--- config.mk ---
export PLATFORM = asap7
export DESIGN_NAME = muldiv_sequencer
export DESIGN_NICKNAME = d
export VERILOG_FILES = /design/src/rtl/muldiv_sequencer.sv
export SDC_FILE = /design/constraint.sdc
export NUM_CORES = 1
export LEC_CHECK = 0
export BUFFER_PORTS_ARGS = -buffer_cell BUFx2_ASAP7_75t_R
export CAP_MARGIN = 20
export CORE_AREA = 1 1 25.6 25.8
export CORNER = TC
export CTS_CLUSTER_DIAMETER = 40
export DETAILED_ROUTE_END_ITERATION = 7
export DIE_AREA = 0 0 26.6 26.8
export PLACE_DENSITY = 0.84
export SETUP_SLACK_MARGIN = 10.0
export SKIP_CTS_REPAIR_TIMING = 1
export SYNTH_ARGS = -nofsm -noshare
export SYNTH_HDL_FRONTEND = slang
export SYNTH_SLANG_ARGS = --single-unit
--- constraint.sdc ---
# times in ps, capacitances in fF
create_clock -name clk -period 950 [get_ports clk]
set_clock_uncertainty 10 [all_clocks]
set_input_delay 190 -clock clk [delete_from_list [all_inputs] [get_ports clk]]
set_output_delay 190 -clock clk [all_outputs]
set_load 1 [all_outputs]
--- src/rtl/muldiv_sequencer.sv ---
// Multi-cycle MULT/MULTU/DIV/DIVU sequencer owning the HI/LO registers.
// One shared 64-bit shift/add-subtract datapath, 32 iterations per operation.
module muldiv_sequencer (
    input  logic        clk,
    input  logic        reset,
    input  logic        start,
    input  logic [1:0]  op,
    input  logic [31:0] a,
    input  logic [31:0] b,
    input  logic        flush,
    input  logic        hi_we,
    input  logic        lo_we,
    input  logic [31:0] wdata,
    output logic        busy,
    output logic        done,
    output logic [31:0] hi,
    output logic [31:0] lo
);

    localparam int unsigned W     = 32;
    localparam int unsigned CNT_W = 5;

    typedef enum logic [2:0] {
        S_IDLE, S_PREP, S_RUN, S_FIX, S_DONE
    } state_t;

    state_t             state, state_nx;
    logic [1:0]         op_r;
    logic [W-1:0]       a_r, b_r, mag_a, mag_b;
    logic               neg_res, neg_rem;
    logic [2*W-1:0]     acc;
    logic [CNT_W-1:0]   cnt;

    logic accept_c, load_c, prep_c, run_c, commit_c, busy_nx, done_nx;

    // State register
    always_ff @(posedge clk or posedge reset) begin
        if (reset) state <= S_IDLE;
        else       state <= state_nx;
    end

    // Next-state logic; flush cancels anything in flight, including FIX
    always_comb begin
        state_nx = state;
        case (state)
            S_IDLE: if (start) state_nx = S_PREP;
            S_PREP: state_nx = flush ? S_IDLE : S_RUN;
            S_RUN: begin
                if (flush)                    state_nx = S_IDLE;
                else if (cnt == CNT_W'(0))    state_nx = S_FIX;
            end
            S_FIX:  state_nx = flush ? S_IDLE : S_DONE;
            S_DONE: state_nx = start ? S_PREP : S_IDLE;
            default: state_nx = S_IDLE;
        endcase
    end

    // Output / control decode
    always_comb begin
        accept_c = (state == S_IDLE) || (state == S_DONE);
        load_c   = accept_c && start;
        prep_c   = (state == S_PREP);
        run_c    = (state == S_RUN);
        commit_c = (state == S_FIX) && !flush;
        busy_nx  = (state_nx == S_PREP) || (state_nx == S_RUN) || (state_nx == S_FIX);
        done_nx  = (state_nx == S_DONE);
    end

    always_ff @(posedge clk or posedge reset) begin
        if (reset) begin
            busy <= 1'b0;
            done <= 1'b0;
        end else begin
            busy <= busy_nx;
            done <= done_nx;
        end
    end

    // Operand magnitudes and result signs from the latched operands
    logic         signed_op, a_neg, b_neg, is_div, div_zero;
    logic [W-1:0] mag_a_c, mag_b_c;

    always_comb begin
        signed_op = ~op_r[0];
        is_div    = op_r[1];
        a_neg     = signed_op & a_r[W-1];
        b_neg     = signed_op & b_r[W-1];
        mag_a_c   = a_neg ? W'(-a_r) : a_r;
        mag_b_c   = b_neg ? W'(-b_r) : b_r;
        div_zero  = (b_r == W'(0));
    end

    // One iteration: shift-add for multiply, restoring step for divide
    logic [W:0]     mul_sum;
    logic           div_ok;
    logic [W-1:0]   div_diff;
    logic [2*W-1:0] step_c;

    always_comb begin
        mul_sum  = {1'b0, acc[2*W-1:W]} + (acc[0] ? {1'b0, mag_a} : (W+1)'(0));
        div_ok   = acc[2*W-1:W-1] >= {1'b0, mag_b};
        div_diff = acc[2*W-2:W-1] - mag_b;
        if (is_div)
            step_c = div_ok ? {div_diff, acc[W-2:0], 1'b1} : {acc[2*W-2:0], 1'b0};
        else
            step_c = {mul_sum, acc[W-1:1]};
    end

    // Sign correction of the finished accumulator
    logic [2*W-1:0] prod_c;
    logic [W-1:0]   fix_hi, fix_lo;

    always_comb begin
        prod_c = neg_res ? (2*W)'(-acc) : acc;
        if (is_div && div_zero) begin
            fix_hi = a_r;
            fix_lo = '1;
        end else if (is_div) begin
            fix_lo = neg_res ? W'(-acc[W-1:0]) : acc[W-1:0];
            fix_hi = neg_rem ? W'(-acc[2*W-1:W]) : acc[2*W-1:W];
        end else begin
            fix_hi = prod_c[2*W-1:W];
            fix_lo = prod_c[W-1:0];
        end
    end

    // Working registers and architectural HI/LO
    always_ff @(posedge clk or posedge reset) begin
        if (reset) begin
            op_r    <= '0;
            a_r     <= '0;
            b_r     <= '0;
            mag_a   <= '0;
            mag_b   <= '0;
            neg_res <= 1'b0;
            neg_rem <= 1'b0;
            acc     <= '0;
            cnt     <= '0;
            hi      <= '0;
            lo      <= '0;
        end else begin
            if (load_c) begin
                op_r <= op;
                a_r  <= a;
                b_r  <= b;
            end
            if (prep_c) begin
                mag_a   <= mag_a_c;
                mag_b   <= mag_b_c;
                neg_res <= a_neg ^ b_neg;
                neg_rem <= a_neg;
                acc     <= {W'(0), is_div ? mag_a_c : mag_b_c};
                cnt     <= CNT_W'(31);
            end
            if (run_c) begin
                acc <= step_c;
                cnt <= CNT_W'(cnt - CNT_W'(1));
            end
            if (commit_c) begin
                hi <= fix_hi;
                lo <= fix_lo;
            end else if (accept_c) begin
                if (hi_we) hi <= wdata;
                if (lo_we) lo <= wdata;
            end
        end
    end

endmodule

==> results of run 1 <==
through the flow:
stage,cell area (um^2),setup slack [ps],power [mW],utilization,hold WS [ps]
6_report,353.3,289.9,2.692,0.5852,46.66
5_1_grt,353.3,286.7,2.754,0.5852,48.42
4_1_cts,353.3,318.0,2.657,0.5852,47.49
3_5_place_dp,346.1,231.0,2.392,0.5734,47.30
3_3_place_gp,346.0,232.2,2.366,0.5731,47.38
2_1_floorplan,340.7,272.5,2.169,-,44.79
per-layer routing:
layer,routed length (um),track usage,share of wire,vias to the layer above
M7,0,0,0,-
M5,351,0.03434,0.040,6
M1,-,-,-,9026
M3,4310,0.2916,0.49,2603
M4,1535,0.05283,0.18,315
M6,16,0,0.0018,0
M2,2554,0.3197,0.29,14030
layout make-up:
type | instances | area (um^2)
clock buffer | 23 | 5.992
clock inverter | 7 | 1.166
fill | 2917 | 250.4
inverter | 201 | 8.923
multi-input combinational | 1853 | 204.2
sequential | 269 | 102.0
tap | 182 | 5.307
tie | 269 | 11.77
timing repair buffer | 184 | 13.98
critical path, cell delays in order:
cell and delay [ps]:
BUFx2_ASAP7_75t_R 17, OR4x1_ASAP7_75t_R 38, BUFx3_ASAP7_75t_R 57, INVx2_ASAP7_75t_R 127, NOR2x1_ASAP7_75t_R 160, OR3x1_ASAP7_75t_R 52, OA211x2_ASAP7_75t_R 39, INVx1_ASAP7_75t_R 10
flip-flops by register name, summed over array words and instances (netlist names):
name and flops:
neg_res 1, b_r 32, lo 32, state 2, busy 1, hi 32
neg_rem 1, done 1, a_r 32, mag_a 32, acc 64, cnt 5
mag_b 32, op_r 2
report_power, final:
part / total (mW) / switching (mW) / internal [mW]
Combinational: 1.70 / 0.791 / 0.913
Sequential: 0.720 / 0.237 / 0.483
Clock: 0.268 / 0.131 / 0.137
worst max-delay path by stage:
stage                                      to  slack [ps]  depth (start not counted)          startpoint
after global routing       hi[15]$_DFFE_PP0P_         287                          8               flush
after detailed placement    hi[1]$_DFFE_PP0P_         231                          8               flush
final                      hi[15]$_DFFE_PP0P_         290                          8               flush
after CTS                  hi[15]$_DFFE_PP0P_         318                          8               flush
after floorplan           acc[53]$_DFFE_PP0P_         273                         20  acc[0]$_DFFE_PP0P_
after global placement      hi[1]$_DFFE_PP0P_         232                          8               flush
cells in the final DEF, fill, tap and decap left out, drive strengths merged, types with 2 or more instances in the layout:
cell,instances
AO222,9
TIEHI,269
AND4,42
FA,2
NOR3,5
AO22,9
AO32,29
AOI221,5
AO31,2
OA21,150
OR3,68
AOI211,6
BUF,207
DFFASRHQN,269
OR4,18
AND5,26
XNOR2,216
MAJ,33
CKINVDC,2
AND3,84
NAND2,160
NOR2,124
OA22,8
OR2,59
AOI22,4
AO21,303
AOI21,42
NAND3,3
AND2,168
INV,206
OA31,11
OAI21,30
AO211,2
XOR2,48
AO221,58
OA211,106
AO33,2
OAI22,18
kinds of logic (layout without fill, tap and decap cells):
group | after synthesis | in the layout | share of synthesized area
xor gates and xnor gates | 264 | 264 | 0.1287
DFF | 269 | 269 | 0.3100
and+or+nand+nor | 758 | 758 | 0.2112
adders and majority gates | 35 | 35 | 0.01440
AOI/OAI and AO/OA | 796 | 796 | 0.2664
buffers and inverters | 387 | 415 | 0.06919
other | 1 | 269 | 0.0001330
==> out/summary.txt, run 1 <==
====================================================================================
Outcome ............................................................... finished, violations left
Violated checks ....................................................... max-slew violations
Flip-flop and latch count after synthesis .............................          269
Source of the worst hold timing path .................................. lo[25]$_DFFE_PP0P_
Worst Hold Endpoint ................................................... lo[25]$_DFFE_PP0P_
Quantity of I/O buffers inserted on ports .............................          169
Starting utilization of the core area .................................       0.5449
Cell row count ........................................................           91
Register-to-register path setup slack .................................       318 ps
Origin of the critical flop-to-flop path .............................. acc[40]$_DFFE_PP0P_
Layout Area Growth over Synthesis .....................................       7.397%
Crit Reg-Reg Endpoint ................................................. acc[60]$_DFFE_PP0P_
CP Capture Type .......................................................         flop
Max clock buf depth ...................................................            3
Synth unique cells ....................................................           49
Later-pin clock latency in the skew report ............................        93 ps
First-pass detailed-route iteration total .............................            5
Vias ..................................................................        25980
Number of buffers added by the clock tree synthesis step ..............           17
Leak ..................................................................     258.7 nW
Worst min path class ..................................................      reg2reg
Total standard cell area after synthesis ..............................   329.0 um^2
Die Ht ................................................................     26.80 um
R2r worst-path depth ..................................................           11
Setup Crit Path Kind ..................................................       in2reg
Placeable core area ...................................................   603.7 um^2
Maximum fanout count along the critical path ..........................           62
Instance count of the mapped netlist ..................................         2510
Yosys warnings ........................................................            1
DIE AREA ..............................................................   712.9 um^2
Number of instances on the worst hold path ............................            1
H-tree levels .........................................................            1
Routed wire length per instance .......................................     2.934 um
Worst slew margin relative to its limit ...............................     -0.03405
Fraction of layout instances using a drive strength above 1 ...........       0.3710
Most common library cells after synthesis ............................. AO21x1_ASAP7_75t_R, DFFASRHQNx1_ASAP7_75t_R, XNOR2x2_ASAP7_75t_R, INVx1_ASAP7_75t_R, BUFx2_ASAP7_75t_R
Total congestion overflow after global routing ........................            0
Weighted congestion at the end of routability-driven global placement .       0.6381
Flip-flop cell with the highest count after synthesis ................. DFFASRHQNx1_ASAP7_75t_R
Register area share after synthesis ...................................       0.3100
Largest net degree at the start of global routing .....................          158
1st-iter DRT viols ....................................................          688
Diode insertion count for antenna repair ..............................            0
Final count of pins violating max slew ................................           25
Cell accounting for the most synthesized area ......................... DFFASRHQNx1_ASAP7_75t_R
Achievable frequency ..................................................     1515 MHz
Crit path required time ...............................................      1007 ps
Wire length reported by the detailed router ...........................     8.768 mm
GRT Util Overall ......................................................       0.1427
Tcrit/Tclk final ......................................................       0.6948
Root buf cell ......................................................... BUFx8_ASAP7_75t_R
Peak supply drop ......................................................     2.804 mV
Critical path arrival .................................................       717 ps
First-pass GRT wire length ............................................     12.98 mm
Cell Count, Final, Fillers Out ........................................         2988
Boundary Pins .........................................................          170
Final hold violations .................................................            0
Number of global-route vias before repair .............................        22890
Startpoint kind of the worst setup timing path ........................   input port
Final HPWL DP .........................................................     6.708 mm
Placed insts ..........................................................         2958
Transition at the pin with the smallest max-transition slack ..........     330.9 ps
Via/cell ratio ........................................................        8.694
Power Density ......................................................... 7619 mW/mm^2
Most numerous cell in the Yosys netlist ............................... AO21x1_ASAP7_75t_R
Cells taking the most area after synthesis ............................ DFFASRHQNx1_ASAP7_75t_R, XNOR2x2_ASAP7_75t_R, AO21x1_ASAP7_75t_R, OA21x2_ASAP7_75t_R, AND2x2_ASAP7_75t_R
Final setup violation count ...........................................            0
Clk slew on worst S/H paths ...........................................        16 ps
Share of synthesized flip-flops with an asynchronous set or reset .....        1.000
RSZ-0062 raised after global routing ..................................           no
Max-cap violations ....................................................            0
Shortest period the worst path allows .................................     660.1 ps
Aggregate negative setup slack ........................................         0 ps
Remaining routing DRC violations ......................................            0
Clock sinks ...........................................................          269
Mean area per synthesized cell ........................................  0.1311 um^2
Floorplan die width ...................................................     26.60 um
Yosys top cell area share .............................................       0.3100
DRT antenna net count .................................................            0
Fin nets ..............................................................         2901
CTS tree ..............................................................         done
====================================================================================
Power figures use the tool's default switching activity.
==> run 2: changes to the inputs <==
--- a/config.mk
+++ b/config.mk
@@ -5,14 +5,15 @@
 export SDC_FILE = /design/constraint.sdc
 export NUM_CORES = 1
 export LEC_CHECK = 0
+export ABC_AREA = 1
 export BUFFER_PORTS_ARGS = -buffer_cell BUFx2_ASAP7_75t_R
 export CAP_MARGIN = 20
-export CORE_AREA = 1 1 25.6 25.8
+export CORE_AREA = 1 1 27.6 27.8
 export CORNER = TC
 export CTS_CLUSTER_DIAMETER = 40
 export DETAILED_ROUTE_END_ITERATION = 7
-export DIE_AREA = 0 0 26.6 26.8
-export PLACE_DENSITY = 0.84
+export DIE_AREA = 0 0 28.6 28.8
+export PLACE_DENSITY = 0.83
 export SETUP_SLACK_MARGIN = 10.0
 export SKIP_CTS_REPAIR_TIMING = 1
 export SYNTH_ARGS = -nofsm -noshare
==> constraint.sdc (replaced) <==
# times in ps, capacitances in fF
create_clock -name clk -period 550 [get_ports clk]
set_clock_uncertainty 10 [all_clocks]
set_input_delay 110 -clock clk [delete_from_list [all_inputs] [get_ports clk]]
set_output_delay 110 -clock clk [all_outputs]
set_load 1 [all_outputs]
==> out/summary.txt, run 2 <==
====================================================================================
Final count of pins violating max slew ................................           20   -20%
Register with the most flip-flops .....................................          acc
R2r worst-path depth ..................................................           15   +4
Number of global-route vias before repair .............................        26120   +14%
Final hold violations .................................................            0   unchanged
Placed insts ..........................................................         3817   +29%
Share of synthesized flip-flops with an asynchronous set or reset .....        1.000   unchanged
H-tree levels .........................................................            1   unchanged
Most common library cells after synthesis ............................. INVx1_ASAP7_75t_R, NOR2x1_ASAP7_75t_R, NAND2x1_ASAP7_75t_R, AO21x1_ASAP7_75t_R, OAI21x1_ASAP7_75t_R
First-pass detailed-route iteration total .............................            5   unchanged
DRT antenna net count .................................................            0   unchanged
Number of buffers added by the clock tree synthesis step ..............           17   unchanged
Placeable core area ...................................................   703.0 um^2   +16%
Outcome ............................................................... finished, violations left
Fin nets ..............................................................         3696   +27%
DIE AREA ..............................................................   823.7 um^2   +16%
Clk slew on worst S/H paths ...........................................        17 ps   about the same
Fraction of layout instances using a drive strength above 1 ...........       0.2083   -0.1627
Yosys warnings ........................................................            1   unchanged
Cell row count ........................................................           98   +7.7%
Summed area of non-filler cells in the final layout ...................   414.5 um^2   +17%
1st-iter DRT viols ....................................................          744   +8.1%
Most numerous cell in the Yosys netlist ............................... INVx1_ASAP7_75t_R
Vias ..................................................................        30240   +16%
Maximum fanout count along the critical path ..........................           51   -18%
Instance count of the mapped netlist ..................................         3239   +29%
Leak ..................................................................     298.9 nW   +16%
Setup Crit Path Kind ..................................................      reg2reg
Via/cell ratio ........................................................        7.862   -9.6%
Violated checks ....................................................... max-slew violations
Routed wire length per instance .......................................     2.700 um   -8.0%
Cell accounting for the most synthesized area ......................... DFFASRHQNx1_ASAP7_75t_R
Commonest cells after routing, fill and taps aside .................... INVx1_ASAP7_75t_R, NOR2x1_ASAP7_75t_R, NAND2x1_ASAP7_75t_R, AO21x1_ASAP7_75t_R, OAI21x1_ASAP7_75t_R
Wire length reported by the detailed router ...........................     10.38 mm   +18%
WL M4 .................................................................     1.610 mm   +4.9%
Final worst setup slack ...............................................     64.58 ps   -225.4 ps
RSZ-0062 raised after global routing ..................................           no
Later-pin clock latency in the skew report ............................        92 ps   -2 ps
Family with the most delay on the worst path .......................... simple AND/OR/NAND/NOR gates
Remaining routing DRC violations ......................................            0   unchanged
Shortest period the worst path allows .................................     485.4 ps
Startpoint kind of the worst setup timing path ........................         flop
Standard cell area after detailed placement ...........................   407.8 um^2   +18%
Die Ht ................................................................     28.80 um   +7.5%
Total congestion overflow after global routing ........................            0   unchanged
Crit Reg-Reg Endpoint ................................................. acc[57]$_DFFE_PP0P_
Highest routed metal layer ............................................           M7
Root buf cell ......................................................... BUFx8_ASAP7_75t_R
Chain of cells forming the critical path .............................. BUFx6f -> NOR2x1 -> NAND2x1 -> INVx1 -> NOR2x1 -> NAND2x1 -> NOR2x1 -> NAND2x1 -> OAI21x1 -> INVx1 -> NAND2x1 -> OAI21x1 -> AOI21x1 -> OAI21x1 -> NAND2x1
Synth unique cells ....................................................           42   -14%
First-pass GRT wire length ............................................     15.26 mm   +18%
CP most frequent cell ................................................. NAND2x1_ASAP7_75t_R
Boundary Pins .........................................................          170   unchanged
Largest net degree at the start of global routing .....................          106   -33%
CTS tree ..............................................................         done
Worst min path class ..................................................     in2async
Count of filler cells inserted in the layout ..........................         3663   +26%
Power Density ......................................................... 12560 mW/mm^2   +65%
Dpl ws ................................................................     82.89 ps   -148.1 ps
GRT Util Overall ......................................................       0.1475   +0.004766
Achievable frequency ..................................................     2060 MHz
Worst-path cell with the longest stage delay .......................... DFFASRHQNx1_ASAP7_75t_R
Total standard cell area after synthesis ..............................   383.7 um^2   +17%
Critical path arrival .................................................       543 ps   -174 ps
Yosys top cell area share .............................................       0.2658   -0.04423
Flip-flop cell with the highest count after synthesis ................. DFFASRHQNx1_ASAP7_75t_R
Floorplan die width ...................................................     28.60 um   +7.5%
Quantity of I/O buffers inserted on ports .............................          169   unchanged
Final setup violation count ...........................................            0   unchanged
Register area share after synthesis ...................................       0.2658   -0.04423
Flip-flop count of the largest register after layout ..................           64   unchanged
Register-to-register path setup slack .................................        65 ps   -254 ps
Most common cell after layout, fill and taps aside .................... INVx1_ASAP7_75t_R
M2 routed wirelength after detailed routing ...........................     3.220 mm   +26%
Clock sinks ...........................................................          269   unchanged
Aggregate negative setup slack ........................................         0 ps   unchanged
Critical path buffer and inverter count ...............................            3   -1
Flip-flop and latch count after synthesis .............................          269   unchanged
Mean area per synthesized cell ........................................  0.1185 um^2   -9.6%
Origin of the critical flop-to-flop path .............................. acc[0]$_DFFE_PP0P_
Diode insertion count for antenna repair ..............................            0   unchanged
Layout Area Growth over Synthesis .....................................       8.018%
Tcrit/Tclk final ......................................................       0.8826
Peak supply drop ......................................................     4.493 mV   +60%
Max-cap violations ....................................................            0   unchanged
Crit path required time ...............................................       607 ps   -400 ps
Cells taking the most area after synthesis ............................ DFFASRHQNx1_ASAP7_75t_R, NOR2x1_ASAP7_75t_R, NAND2x1_ASAP7_75t_R, OAI21x1_ASAP7_75t_R, AO21x1_ASAP7_75t_R
Total length of routed M3 wires .......................................     5.195 mm   +21%
Weighted congestion at the end of routability-driven global placement .       0.6872   +7.7%
CP Capture Type .......................................................         flop
Starting utilization of the core area .................................       0.5458   +0.0009051
Worst slew margin relative to its limit ...............................     -0.03319   +0.0008548
Crit path largest cell delay ..........................................        66 ps   -94 ps
Transition at the pin with the smallest max-transition slack ..........     330.6 ps   -0.2735 ps
Final Total Pwr .......................................................     5.205 mW   +93%
Max clock buf depth ...................................................            3   unchanged
Cell Count, Final, Fillers Out ........................................         3846   +29%
Final HPWL DP .........................................................     8.462 mm   +26%
====================================================================================
-- run 2: power by group --
| group | switching, mW | leakage (nW) | internal, mW |
|---|---|---|---|
| clock network | 0.229 | 9.43 | 0.215 |
| registers | 0.371 | 46.5 | 0.824 |
| logic | 2.09 | 243 | 1.48 |
| total | 2.69 | 299 | 2.52 |
-- run 2: layer usage --
metal  vias to the layer above  global-route usage
M1                       10900                   -
M2                       16360              0.3367
M3                        2699              0.3092
M4                         274             0.04277
M5                           2             0.02922
M6                           2                   0
M7                           -                   0
-- run 2: cells by family after synthesis --
group                    after synthesis  share of synthesized area
other                                  1                  0.0001140
buffers and inverters                605                    0.08728
adder cells (fa/ha/maj)                4                   0.001748
flip-flops                           269                     0.2658
AO/OA/AOI/OAI                       1021                     0.2881
AND/OR/NAND/NOR                     1138                     0.2728
XOR/XNOR                             201                    0.08424
-- run 2: worst max-delay path by stage --
stage | from | end | slack (ps) | depth (start not counted)
CTS | acc[0]$_DFFE_PP0P_ | acc[59]$_DFFE_PP0P_ | 81 | 14
global route | acc[0]$_DFFE_PP0P_ | acc[58]$_DFFE_PP0P_ | 51 | 15
global placement | acc[0]$_DFFE_PP0P_ | acc[61]$_DFFE_PP0P_ | 89 | 13
floorplan | reset | a_r[0]$_DFFE_PP0P_ | 67 | 1
finish | acc[0]$_DFFE_PP0P_ | acc[57]$_DFFE_PP0P_ | 65 | 15
detailed placement | acc[0]$_DFFE_PP0P_ | acc[59]$_DFFE_PP0P_ | 83 | 14
-- run 2: final cells by class --
| cell class | count | area [um^2] | area share |
|---|---|---|---|
| Multi-Input combinational cell | 2364 | 248.2 | 0.5988 |
| Tap cell | 246 | 7.173 | 0.01731 |
| Inverter | 431 | 19.42 | 0.04686 |
| Clock buffer | 21 | 5.409 | 0.01305 |
| Clock inverter | 8 | 1.298 | 0.003131 |
| Timing Repair Buffer | 238 | 19.23 | 0.04640 |
| Tie cell | 269 | 11.77 | 0.02839 |
| Sequential cell | 269 | 102.0 | 0.2460 |
-- run 2: metrics by stage --
step / hold slack [ps] / util
finish: 19.36 / 0.5896
CTS: 19.88 / 0.5896
global placement: 46.06 / 0.5800
global route: 19.43 / 0.5896
floorplan: 44.56 / -
detailed placement: 48.22 / 0.5800
==> run 3: changes to the inputs <==
--- a/config.mk
+++ b/config.mk
@@ -5,15 +5,14 @@
 export SDC_FILE = /design/constraint.sdc
 export NUM_CORES = 1
 export LEC_CHECK = 0
-export ABC_AREA = 1
 export BUFFER_PORTS_ARGS = -buffer_cell BUFx2_ASAP7_75t_R
 export CAP_MARGIN = 20
-export CORE_AREA = 1 1 27.6 27.8
+export CORE_AREA = 1 1 25.6 25.8
 export CORNER = TC
 export CTS_CLUSTER_DIAMETER = 40
 export DETAILED_ROUTE_END_ITERATION = 7
-export DIE_AREA = 0 0 28.6 28.8
-export PLACE_DENSITY = 0.83
+export DIE_AREA = 0 0 26.6 26.8
+export PLACE_DENSITY = 0.84
 export SETUP_SLACK_MARGIN = 10.0
 export SKIP_CTS_REPAIR_TIMING = 1
 export SYNTH_ARGS = -nofsm -noshare
==> out/summary.txt, run 3 (synthesis results as in run 1) <==
====================================================================================
Fin nets ..............................................................         2992   -19%
Peak supply drop ......................................................     5.404 mV   +20%
Remaining routing DRC violations ......................................            0   unchanged
Setup Crit Path Kind ..................................................      reg2reg
First-pass GRT wire length ............................................     13.32 mm   -13%
Shortest period the worst path allows .................................     545.1 ps   +59.69 ps
Final count of pins violating max slew ................................            0   -100%
Final HPWL DP .........................................................     7.100 mm   -16%
Vias ..................................................................        26620   -12%
Power Density ......................................................... 13160 mW/mm^2   +4.8%
Number of buffers added by the clock tree synthesis step ..............           17   unchanged
Layout Area Growth over Synthesis .....................................       9.680%
Die Ht ................................................................     26.80 um   -6.9%
GRT Util Overall ......................................................       0.1477   +0.0002544
Utilization of the core after routing .................................       0.5977   +0.008081
Achievable frequency ..................................................     1834 MHz   -11%
First-pass detailed-route iteration total .............................            5   unchanged
Number of global-route vias before repair .............................        23310   -11%
Wire length reported by the detailed router ...........................     9.064 mm   -13%
Flip-flop count of the largest register after layout ..................           64   unchanged
Leak ..................................................................     272.1 nW   -9.0%
Dpl ws ................................................................     19.95 ps   -62.93 ps
Tcrit/Tclk final ......................................................       0.9911   +0.1085
Register-to-register path setup slack .................................         5 ps   -60 ps
RSZ-0062 raised after global routing ..................................          yes
Starting utilization of the core area .................................       0.5449   -0.0009051
Max-cap violations ....................................................            0   unchanged
Most common cell after layout, fill and taps aside .................... AO21x1_ASAP7_75t_R
Final worst setup slack ...............................................     4.886 ps   -59.69 ps
Root buf cell ......................................................... BUFx8_ASAP7_75t_R
Clock sinks ...........................................................          269   unchanged
CTS tree ..............................................................         done
1st-iter DRT viols ....................................................          675   -9.3%
Crit path required time ...............................................       613 ps   +5 ps
Routed wire length per instance .......................................     2.945 um   +9.1%
Cell row count ........................................................           91   -7.1%
Placeable core area ...................................................   603.7 um^2   -14%
Standard cell area after detailed placement ...........................   354.2 um^2   -13%
Max clock buf depth ...................................................            3   unchanged
Worst min path class ..................................................     in2async
Final Total Pwr .......................................................     4.747 mW   -8.8%
Clk slew on worst S/H paths ...........................................        18 ps   about the same
H-tree levels .........................................................            1   unchanged
Final setup violation count ...........................................            0   unchanged
Register with the most flip-flops .....................................          acc
Weighted congestion at the end of routability-driven global placement .       0.6484   -5.6%
Total congestion overflow after global routing ........................            0   unchanged
Floorplan die width ...................................................     26.60 um   -7.0%
Critical path arrival .................................................       608 ps   +65 ps
Final hold violations .................................................            0   unchanged
Quantity of I/O buffers inserted on ports .............................          169   unchanged
Via/cell ratio ........................................................        8.647   +10%
Commonest cells after routing, fill and taps aside .................... AO21x1_ASAP7_75t_R, DFFASRHQNx1_ASAP7_75t_R, TIEHIx1_ASAP7_75t_R, XNOR2x2_ASAP7_75t_R, INVx1_ASAP7_75t_R
Summed area of non-filler cells in the final layout ...................   360.8 um^2   -13%
DIE AREA ..............................................................   712.9 um^2   -13%
Worst slew margin relative to its limit ...............................      0.08508   +0.1183
Later-pin clock latency in the skew report ............................        93 ps   about the same
Maximum fanout count along the critical path ..........................            9   -82%
Transition at the pin with the smallest max-transition slack ..........     292.8 ps   -37.85 ps
Boundary Pins .........................................................          170   unchanged
Largest net degree at the start of global routing .....................          109   +2.8%
Fraction of layout instances using a drive strength above 1 ...........       0.3912   +0.1829
Diode insertion count for antenna repair ..............................            0   unchanged
Count of filler cells inserted in the layout ..........................         2851   -22%
Startpoint kind of the worst setup timing path ........................         flop
CP Capture Type .......................................................         flop
DRT antenna net count .................................................            0   unchanged
Outcome ............................................................... complete, no violations
====================================================================================
-- run 3: cell type report --
| type | count | area [um^2] | area share |
|---|---|---|---|
| well taps | 182 | 5.307 | 0.01471 |
| clock inverters | 7 | 0.6707 | 0.001859 |
| repair buffers | 275 | 22.26 | 0.06171 |
| clock buffers | 22 | 5.642 | 0.01564 |
| tie cells | 269 | 11.77 | 0.03261 |
| inverters | 201 | 8.923 | 0.02473 |
| flip-flops and latches | 269 | 102.0 | 0.2826 |
| multi-input cells | 1853 | 204.3 | 0.5661 |
-- run 3: layer usage --
layer / global-route usage / wire length (um)
M5: 0.03500 / 347
M7: 0 / 0
M3: 0.3041 / 4471
M4: 0.06146 / 1657
M2: 0.3214 / 2554
M6: 0.002281 / 34
-- run 3: worst max-delay path, stage by stage (launching register included) --
cell and delay [ps]:
DFFASRHQNx1_ASAP7_75t_R 74, BUFx3_ASAP7_75t_R 27, AND5x1_ASAP7_75t_R 46, AND5x2_ASAP7_75t_R 58
AND5x2_ASAP7_75t_R 63, AND4x1_ASAP7_75t_R 44, AND2x2_ASAP7_75t_R 26, AND4x1_ASAP7_75t_R 32
OA22x2_ASAP7_75t_R 26, XNOR2x2_ASAP7_75t_R 38, AO221x1_ASAP7_75t_R 29, OA211x2_ASAP7_75t_R 36
INVx1_ASAP7_75t_R 9
-- run 3: power breakdown --
part | internal, mW | switching (mW) | total [mW] | leakage, nW
Sequential | 0.834 | 0.293 | 1.13 | 47.5
Combinational | 1.65 | 1.52 | 3.18 | 215
Clock | 0.221 | 0.222 | 0.443 | 9.52
-- run 3: path summary, 6_finish.rpt --
kind / start / endpoint / cells after the start
worst max-delay path: acc[0]$_DFFE_PP0P_ / hi[15]$_DFFE_PP0P_ / 12
worst min-delay path: reset / a_r[17]$_DFFE_PP0P_ / 2
worst max register to register: acc[0]$_DFFE_PP0P_ / hi[15]$_DFFE_PP0P_ / 12
worst min register to register: lo[21]$_DFFE_PP0P_ / lo[21]$_DFFE_PP0P_ / 1
max in group asynchronous: reset / mag_a[12]$_DFFE_PP0P_ / 3
min in group clk: b[17] / b_r[17]$_DFFE_PP0P_ / 2
-- run 3: stage by stage --
step | hold WS [ps] | std cells | TNS (ps)
final | 20.04 | 3078 | 0
after global routing | 20.32 | 3078 | 0
after CTS | 25.94 | 3076 | 0
after detailed placement | 47.89 | 3047 | 0
after global placement | 47.13 | 3047 | 0
after floorplan | 44.79 | 2778 | -3.180
